--- src/rtl/fb_pkg.sv ---
// rtl/fb_pkg.sv - shared widths, generation states and requester tags for the frame-buffer scheduler.
package fb_pkg;
   localparam int FB_AW = 16;
   localparam int FB_DW = 20;

   typedef enum logic [1:0] {
      G_IDLE  = 2'd0,
      G_START = 2'd1,
      G_RUN   = 2'd2
   } gen_state_t;

   typedef enum logic {
      OWN_HOST = 1'b0,
      OWN_ENG  = 1'b1
   } owner_t;
endpackage

--- src/rtl/fb_rd_tag_pipe.sv ---
// rtl/fb_rd_tag_pipe.sv - delays a read-issue tag so it lines up with the returning port-A read data.
module fb_rd_tag_pipe
   import fb_pkg::*;
#(
   parameter int DEPTH = 3
) (
   input  logic   clk_i,
   input  logic   rst_ni,
   input  logic   push_i,
   input  owner_t owner_i,
   output logic   vld_o,
   output owner_t owner_o
);

   logic [DEPTH-1:0] vld_q;
   logic [DEPTH-1:0] own_q;

   always_ff @(posedge clk_i or negedge rst_ni) begin
      if (!rst_ni) begin
         vld_q <= '0;
         own_q <= '0;
      end else begin
         vld_q[0] <= push_i;
         own_q[0] <= owner_i;
         for (int i = 1; i < DEPTH; i++) begin
            vld_q[i] <= vld_q[i-1];
            own_q[i] <= own_q[i-1];
         end
      end
   end

   assign vld_o   = vld_q[DEPTH-1];
   assign owner_o = owner_t'(own_q[DEPTH-1]);

endmodule

--- src/rtl/fb_port_scheduler.sv ---
// rtl/fb_port_scheduler.sv - per-frame generation launcher plus round-robin host/engine arbiter for frame-buffer port A.
module fb_port_scheduler
   import fb_pkg::*;
#(
   parameter int RD_LATENCY = 2,
   parameter int AW         = FB_AW,
   parameter int DW         = FB_DW
) (
   input  logic          clk108,
   input  logic          reset_n,
   input  logic          frame_done,
   input  logic          gen_enable,
   output logic          gen_start,
   input  logic          eng_done,
   input  logic          host_req,
   input  logic          host_we,
   input  logic [AW-1:0] host_addr,
   input  logic [DW-1:0] host_wdata,
   output logic          host_gnt,
   input  logic          eng_req,
   input  logic          eng_we,
   input  logic [AW-1:0] eng_addr,
   input  logic [DW-1:0] eng_wdata,
   output logic          eng_gnt,
   output logic          host_rvalid,
   output logic          eng_rvalid,
   output logic [DW-1:0] rdata,
   output logic [AW-1:0] mem_address_a,
   output logic [DW-1:0] mem_data_a,
   output logic          mem_wren_a,
   input  logic [DW-1:0] mem_q_a,
   output logic [15:0]   gen_count,
   output logic          gen_overrun
);

   gen_state_t    state_q, state_d;
   logic          frame_q, primed_q, frame_edge_q;
   logic [15:0]   gen_count_q, gen_count_d;
   logic          overrun_q, overrun_d;
   owner_t        last_q;
   logic [AW-1:0] addr_q;
   logic [DW-1:0] data_q;
   logic          wren_q;

   logic          eng_ok, xfer, sel_we;
   owner_t        sel_owner;
   logic [AW-1:0] sel_addr;
   logic [DW-1:0] sel_wdata;
   logic          tag_vld;
   owner_t        tag_owner;

   // primed_q keeps a frame_done level already high at reset release from counting as an edge
   always_ff @(posedge clk108 or negedge reset_n) begin
      if (!reset_n) begin
         frame_q      <= 1'b0;
         primed_q     <= 1'b0;
         frame_edge_q <= 1'b0;
      end else begin
         frame_q      <= frame_done;
         primed_q     <= 1'b1;
         frame_edge_q <= frame_done & ~frame_q & primed_q;
      end
   end

   always_ff @(posedge clk108 or negedge reset_n) begin
      if (!reset_n) begin
         state_q     <= G_IDLE;
         gen_count_q <= '0;
         overrun_q   <= 1'b0;
      end else begin
         state_q     <= state_d;
         gen_count_q <= gen_count_d;
         overrun_q   <= overrun_d;
      end
   end

   always_comb begin
      state_d     = state_q;
      gen_count_d = gen_count_q;
      overrun_d   = overrun_q;
      gen_start   = 1'b0;
      unique case (state_q)
         G_IDLE: begin
            if (frame_edge_q && gen_enable) state_d = G_START;
         end
         G_START: begin
            gen_start = 1'b1;
            state_d   = G_RUN;
         end
         G_RUN: begin
            if (eng_done) begin
               gen_count_d = gen_count_q + 16'd1;
               state_d     = (frame_edge_q && gen_enable) ? G_START : G_IDLE;
            end else if (frame_edge_q) begin
               overrun_d = 1'b1;
            end
         end
         default: state_d = G_IDLE;
      endcase
   end

   // on a tie the side that did not win last time gets the port
   assign eng_ok   = (state_q == G_RUN);
   assign host_gnt = host_req && !(eng_req && eng_ok && (last_q == OWN_HOST));
   assign eng_gnt  = eng_req && eng_ok && !(host_req && (last_q == OWN_ENG));

   assign xfer      = host_gnt | eng_gnt;
   assign sel_owner = eng_gnt ? OWN_ENG : OWN_HOST;
   assign sel_we    = eng_gnt ? eng_we    : host_we;
   assign sel_addr  = eng_gnt ? eng_addr  : host_addr;
   assign sel_wdata = eng_gnt ? eng_wdata : host_wdata;

   always_ff @(posedge clk108 or negedge reset_n) begin
      if (!reset_n) begin
         last_q <= OWN_ENG;
         addr_q <= '0;
         data_q <= '0;
         wren_q <= 1'b0;
      end else begin
         wren_q <= xfer & sel_we;
         if (xfer) begin
            last_q <= sel_owner;
            addr_q <= sel_addr;
         end
         if (xfer && sel_we) data_q <= sel_wdata;
      end
   end

   fb_rd_tag_pipe #(
      .DEPTH (1 + RD_LATENCY)
   ) u_rd_tag_pipe (
      .clk_i   (clk108),
      .rst_ni  (reset_n),
      .push_i  (xfer & ~sel_we),
      .owner_i (sel_owner),
      .vld_o   (tag_vld),
      .owner_o (tag_owner)
   );

   assign host_rvalid   = tag_vld && (tag_owner == OWN_HOST);
   assign eng_rvalid    = tag_vld && (tag_owner == OWN_ENG);
   assign rdata         = tag_vld ? mem_q_a : '0;
   assign mem_address_a = addr_q;
   assign mem_data_a    = data_q;
   assign mem_wren_a    = wren_q;
   assign gen_count     = gen_count_q;
   assign gen_overrun   = overrun_q;

endmodule

--- config.mk ---
export PLATFORM = ihp-sg13g2
export DESIGN_NAME = fb_port_scheduler
export DESIGN_NICKNAME = d
export VERILOG_FILES = /design/src/rtl/fb_pkg.sv /design/src/rtl/fb_rd_tag_pipe.sv /design/src/rtl/fb_port_scheduler.sv
export SDC_FILE = /design/constraint.sdc
export NUM_CORES = 1
export LEC_CHECK = 0
export BUFFER_PORTS_ARGS = -buffer_cell sg13g2_buf_2
export CORE_UTILIZATION = 35
export CTS_CLUSTER_DIAMETER = 40
export CTS_CLUSTER_SIZE = 5
export DETAILED_ROUTE_END_ITERATION = 8
export PLACE_DENSITY = 0.66
export SETUP_SLACK_MARGIN = 0.4
export SYNTH_ARGS = -nofsm -noshare
export SYNTH_HDL_FRONTEND = slang
export SYNTH_SLANG_ARGS = --single-unit
export TNS_END_PERCENT = 50
--- constraint.sdc ---
create_clock -name clk108 -period 1.4 [get_ports clk108]
set_clock_uncertainty 0.15 [all_clocks]
set_input_delay 0.35 -clock clk108 [delete_from_list [all_inputs] [get_ports clk108]]
set_output_delay 0.35 -clock clk108 [all_outputs]
set_load 0.01 [all_outputs]
==> flow_summary.ini, run 1 <==
[outcome]
outcome = finished with violations
violations = fanout limit, setup timing

[clocking]
path_clk_slew_ns = 0.03
h-tree-depth = 4
cts_buffers = 17
cts-root-buf = buf_4
cts_buffer_depth = 2
clk_latency_ns = 0.33
tritoncts = built
clock-sinks = 66

[floorplanning]
die_h_um = 163.5
pin_count = 180
core_um2 = 15990
num_rows = 33
nWellTaps = 0
chipWidth_um = 163.5
die_area_um2 = 26720
start_util = 0.3613

[timing]
max_freq_ghz = 0.6404
max-slew-margin-rel = 0.9102
finalCriticalPeriod_ns = 1.562
slew_violations = 0
hold_viol_final = 0
setup_violations = 29
fanout_violations = 1
worst_slew_pin_slew_ns = 0.2252
setup_ws_ns = -0.1616
fin_crit_sh = 1.115
fin_tns_setup_ns = -2.266
rsz0062_at_grt = yes

[flow_run]
cap_viol_max_count = 0

[placement]
preCtsSetupSlack_ns = -0.1251
dpl_cell_area_um2 = 7764
dp_hpwl_um = 11470
gp_congestion = 0.5545
io_buffers = 179

[cells_and_area]
fin_util = 0.6130
nets = 648
fillers = 783
layout_commonest_cell = buf_2
seqCellArea_um2 = 3311
drive_gt1_frac = 0.5814
multi_input_area_um2 = 2616
final_cell_mix = 150 x buf_2, 73 x buf_8, 58 x mux2_1
fin_area_um2 = 9800
area_growth_syn_to_layout_pct = 69.68
diodes = 0

[setup_path]
reg2reg_to = mem_data_a[0]$_DFFE_PN0P_
worst-endpoint-arrival_ns = 1.06
crit_start = state_q[0]$_DFFE_PN0P_
reg2reg_slack_ns = -0.11
ff2ff_path_depth = 11
cp-endpoint = eng_gnt
start_kind = flip-flop
required_ns = 0.90
path_max_fanout = 4
r2r_start = state_q[0]$_DFFE_PN0P_
path_class = flip-flop to output port
end_kind = output port

[detailed_routing]
first_pass_iters = 6
wirelength_um = 15240
first_iter_violations = 100
routedWlPerCell_um = 27.26
vias = 2854
ant_nets = 0
drc_errors = 0
viasPerCell = 5.106

[min_path]
hold_path_class = input pin to flip-flop

[synth]
yosysWarningCount = 1
ys_seq_elements = 66
syn_area_per_cell_um2 = 20.19
synthDistinctLibCells = 26
ys_seq_area_frac = 0.5598
synth_area_um2 = 5775
netlist_instances = 286
synth_nets = 387

[power]
power_mw = 5.508
combPwrFrac = 0.197
net-switching-power_mw = 1.046
pwr-share-seq = 0.541
clock_power_share = 0.262
pwr_density_cell_nw_per_um2 = 562.0
power.leakage_nw = 493.6
ir_worst_vdd_mv = 7.052
swShare = 0.1898
internal_power_mw = 4.461

[grt]
grt_pass1_wl_um = 22230
grt_max_degree = 17
antenna_found_initial = 0
grt.overflow.total = 0
grt_pass1_vias = 3159
track_usage = 0.07495
layer usage:
metal	routed length, um	track usage	vias to the layer above	share of wire
Metal2	8521	0.1896	1277	0.56
Metal4	47	0	0	0.0031
Metal5	0	0	-	0
Metal1	-	-	1557	-
Metal3	6671	0.1178	20	0.44
power groups by stage:
stage	combinational (mW)	sequential [mW]	clock (mW)
global route	1.15	3.00	1.58
finish	1.08	2.98	1.44
CTS	0.910	2.95	1.47
detailed placement	0.707	2.94	0
global placement	0.693	2.94	0
floorplan	0.261	2.96	0
kinds of logic after synthesis:
family	count (synthesis)	synth area share
mux	58	0.1822
other cells	1	0.001257
xor+xnor	16	0.04021
compound gates	4	0.006912
flops	66	0.5598
simple gates	120	0.1813
buf+inv	21	0.02828
critical path, cell delays in order, from the launching register on:
cell and delay, ns:
dfrbpq_2 0.18, nand3b_1 0.14, buf_8 0.11, buf_1 0.08, nor2_2 0.06, buf_8 0.08
buf_2 0.08
synth_stat cells (all sizes together):
master | number | area, um2
dfrbpq | 66 | 3233
mux2 | 58 | 1052
nor2 | 36 | 261.3
nor3 | 34 | 308.4
and2 | 22 | 199.6
buf | 15 | 130.6
xnor2 | 10 | 145.2
nand2 | 8 | 58.06
inv | 6 | 32.66
xor2 | 6 | 87.09
nand3 | 4 | 36.29
nor2b | 4 | 36.29
nand4 | 3 | 32.66
and3 | 2 | 25.40
nand3b | 2 | 25.40
nor4 | 2 | 32.66
o21ai | 2 | 18.14
a21o | 1 | 12.70
a21oi | 1 | 9.072
nand2b | 1 | 9.072
or2 | 1 | 9.072
or3 | 1 | 12.70
tiehi | 1 | 7.258
worst min path at each step:
stage	from	endpoint	slack, ns	cells after the start
5_1_grt	gen_enable	state_q[0]$_DFFE_PN0P_	0.007	3
2_1_floorplan	u_rd_tag_pipe.own_q[0]$_DFF_PN0_	u_rd_tag_pipe.own_q[1]$_DFF_PN0_	0.03	0
4_1_cts	gen_enable	state_q[0]$_DFFE_PN0P_	0.02	3
3_3_place_gp	u_rd_tag_pipe.vld_q[1]$_DFF_PN0_	u_rd_tag_pipe.vld_q[2]$_DFF_PN0_	0.03	0
6_report	gen_enable	state_q[0]$_DFFE_PN0P_	0.04	3
3_5_place_dp	u_rd_tag_pipe.own_q[1]$_DFF_PN0_	u_rd_tag_pipe.own_q[2]$_DFF_PN0_	0.04	0
final cells by class:
type	count	share of cell area
sequential	66	0.3379
inverter	6	0.003888
multi-input combinational	198	0.2670
tie	1	0.0007406
clock inverter	14	0.007776
timing repair buffer	257	0.3427
clock buffer	17	0.03999
metrics by stage:
step	hold WS [ns]	cells
2_1_floorplan	0.03358	286
3_3_place_gp	0.03419	496
3_5_place_dp	0.03559	496
4_1_cts	0.02302	549
5_1_grt	0.006699	559
6_report	0.03844	559
timing repair:
| item | 4_1_cts | 5_1_grt |
|---|---|---|
| endpoints found under the hold margin | 1 | 0 |
| resized for setup | 123 | 54 |
| gates cloned | 0 | 0 |
| setup buffers | 21 | 10 |
| hold buffers | 1 | 0 |
| pin swaps | 29 | 26 |
| setup endpoints to repair | 129 | 136 |
registers in the layout, summed over array words and instances, names as in the netlist:
signal	cells
frame_edge_q	1
frame_q	1
gen_count	16
gen_overrun	1
last_q	1
mem_address_a	16
mem_data_a	20
mem_wren_a	1
primed_q	1
state_q	2
u_rd_tag_pipe.own_q	3
u_rd_tag_pipe.vld_q	3
Note: power is estimated with default switching activity, not from simulation.
==> inputs of run 2 (changes only) <==
--- a/config.mk
+++ b/config.mk
@@ -10,7 +10,6 @@
 export CTS_CLUSTER_DIAMETER = 40
 export CTS_CLUSTER_SIZE = 5
 export DETAILED_ROUTE_END_ITERATION = 8
-export PLACE_DENSITY = 0.66
 export SETUP_SLACK_MARGIN = 0.4
 export SYNTH_ARGS = -nofsm -noshare
 export SYNTH_HDL_FRONTEND = slang
==> constraint.sdc (replaced) <==
create_clock -name clk108 -period 1.7 [get_ports clk108]
set_clock_uncertainty 0.15 [all_clocks]
set_input_delay 0.425 -clock clk108 [delete_from_list [all_inputs] [get_ports clk108]]
set_output_delay 0.425 -clock clk108 [all_outputs]
set_load 0.01 [all_outputs]
==> run 2 against run 1 <==
Net effect: sequential cell count did not move; global-route usage decreased by 0.47 points; wire length down 7.5%; non-clock buffer count fell by 23; the flow finishes with violations (fanout limit); sequential share of layout area rose by 5.3 points; die area unchanged; combinational power fell by 46%; critical endpoint is now host_gnt.
==> flow_summary.ini, run 2 (synthesis results as in run 1) <==
[outcome]
outcome = finished with violations
violations = fanout limit

[grt]
track_usage = 0.07029
antenna_found_initial = 0
grt.overflow.total = 0
grt_pass1_wl_um = 20760
grt_pass1_vias = 2989
grt_max_degree = 17

[floorplanning]
core_um2 = 15990
die_area_um2 = 26720
chipWidth_um = 163.5
nWellTaps = 0
num_rows = 33
pin_count = 180
start_util = 0.3613
die_h_um = 163.5

[cells_and_area]
diodes = 0
largest_reg_flops = 20
fin_area_um2 = 8286
area_growth_syn_to_layout_pct = 43.48
instances_no_fill = 536
drive_gt1_frac = 0.4142
final_cell_mix = 189 x buf_2, 63 x dfrbpq_1, 58 x mux2_1
layout_commonest_cell = buf_2
fillers = 919
nets = 625

[setup_path]
ff2ff_path_depth = 9
cp.depth = 6
path_common_cell = buf_2
start_kind = flip-flop
path_max_fanout = 4
critPathBufInv = 4
required_ns = 1.12
end_kind = output port
slowest_stage = dfrbpq_2
worst-endpoint-arrival_ns = 1.03
r2r_start = state_q[0]$_DFFE_PN0P_
path_class = flip-flop to output port
critPathTopFamily = buffers and inverters
reg2reg_slack_ns = 0.24
crit_chain = nand3b_1 -> buf_2 -> o21ai_1 -> buf_2 -> inv_4 -> buf_8
critPathMaxStageDelay_ns = 0.18
reg2reg_to = mem_data_a[14]$_DFFE_PN0P_

[timing]
fin_crit_sh = 0.9461
worst_slew_pin_slew_ns = 0.2772
setup_violations = 0
slew_violations = 0
fin_tns_setup_ns = 0
rsz0062_at_grt = yes
finalCriticalPeriod_ns = 1.608
hold_viol_final = 0
max-slew-margin-rel = 0.8895
fanout_violations = 1
max_freq_ghz = 0.6217

[clocking]
tritoncts = built
path_clk_slew_ns = 0.03
cts-root-buf = buf_4
clock-sinks = 66
cts_buffers = 17
cts_buffer_depth = 2
clk_latency_ns = 0.33
h-tree-depth = 4

[min_path]
hp-start = frame_done
hold_path_depth = 1
hold_end = frame_q$_DFF_PN0_
hold_path_class = input pin to flip-flop

[detailed_routing]
viasPerCell = 5.136
metal3_length_um = 6584
drc_errors = 0
wirelength_metal2_um = 7448
vias = 2753
metal4_length_um = 63
first_pass_iters = 4
first_iter_violations = 97
routedWlPerCell_um = 26.30
ant_nets = 0
wirelength_um = 14100

[power]
pwr_density_cell_nw_per_um2 = 504.0
ir_worst_vdd_mv = 3.797
power.leakage_nw = 540.4

[placement]
dpl_cell_area_um2 = 7668
gp_congestion = 0.5621
dp_cells = 495
io_buffers = 179
dp_hpwl_um = 11590

[flow_run]
cap_viol_max_count = 0
run 2: where the power goes:
| part | internal (mW) | total (mW) | switching, mW |
|---|---|---|---|
| Clock | 0.733 | 1.19 | 0.459 |
| Combinational | 0.333 | 0.581 | 0.248 |
| Sequential | 2.32 | 2.40 | 0.0831 |
run 2: final cells by class:
type | count | area [um2] | area share
clock buffers | 17 | 391.9 | 0.04730
tie cells | 1 | 7.258 | 0.0008758
inverters | 6 | 39.92 | 0.004817
repair buffers | 234 | 2154 | 0.2599
clock inverters | 14 | 76.20 | 0.009196
multi-input cells | 198 | 2379 | 0.2871
flip-flops and latches | 66 | 3239 | 0.3908
run 2: metal layers:
layer,GRT usage,part of all wire,up-vias
Metal1,-,-,1515
Metal3,0.1174,0.47,30
Metal2,0.1688,0.53,1208
Metal4,0,0.0045,0
Metal5,0,0,-
run 2: how the worst max path moves through the flow:
stage	start	endpoint	slack [ns]
final	state_q[0]$_DFFE_PN0P_	host_gnt	0.09
after global placement	eng_req	mem_data_a[16]$_DFFE_PN0P_	0.08
after global routing	state_q[0]$_DFFE_PN0P_	host_gnt	0.02
after CTS	state_q[0]$_DFFE_PN0P_	host_gnt	0.08
after floorplan	eng_req	host_gnt	0.16
after detailed placement	eng_req	mem_data_a[1]$_DFFE_PN0P_	0.04
run 2: what timing repair did:
item                                    CTS  global route
setup buffers                             5             5
pin swaps                                 1             2
hold buffers                              0             0
endpoints found under the setup margin   61            76
resized for setup                        11             6
run 2: per-stage QoR:
step / power, mW / utilization / setup slack [ns] / hold slack [ns]
2_1_floorplan: 2.657 / - / 0.1633 / 0.03358
3_3_place_gp: 2.980 / 0.4796 / 0.07928 / 0.03570
3_5_place_dp: 2.996 / 0.4796 / 0.04485 / 0.03422
4_1_cts: 4.206 / 0.5150 / 0.07571 / 0.03271
5_1_grt: 4.339 / 0.5183 / 0.02176 / 0.01455
6_report: 4.176 / 0.5183 / 0.09159 / 0.04300
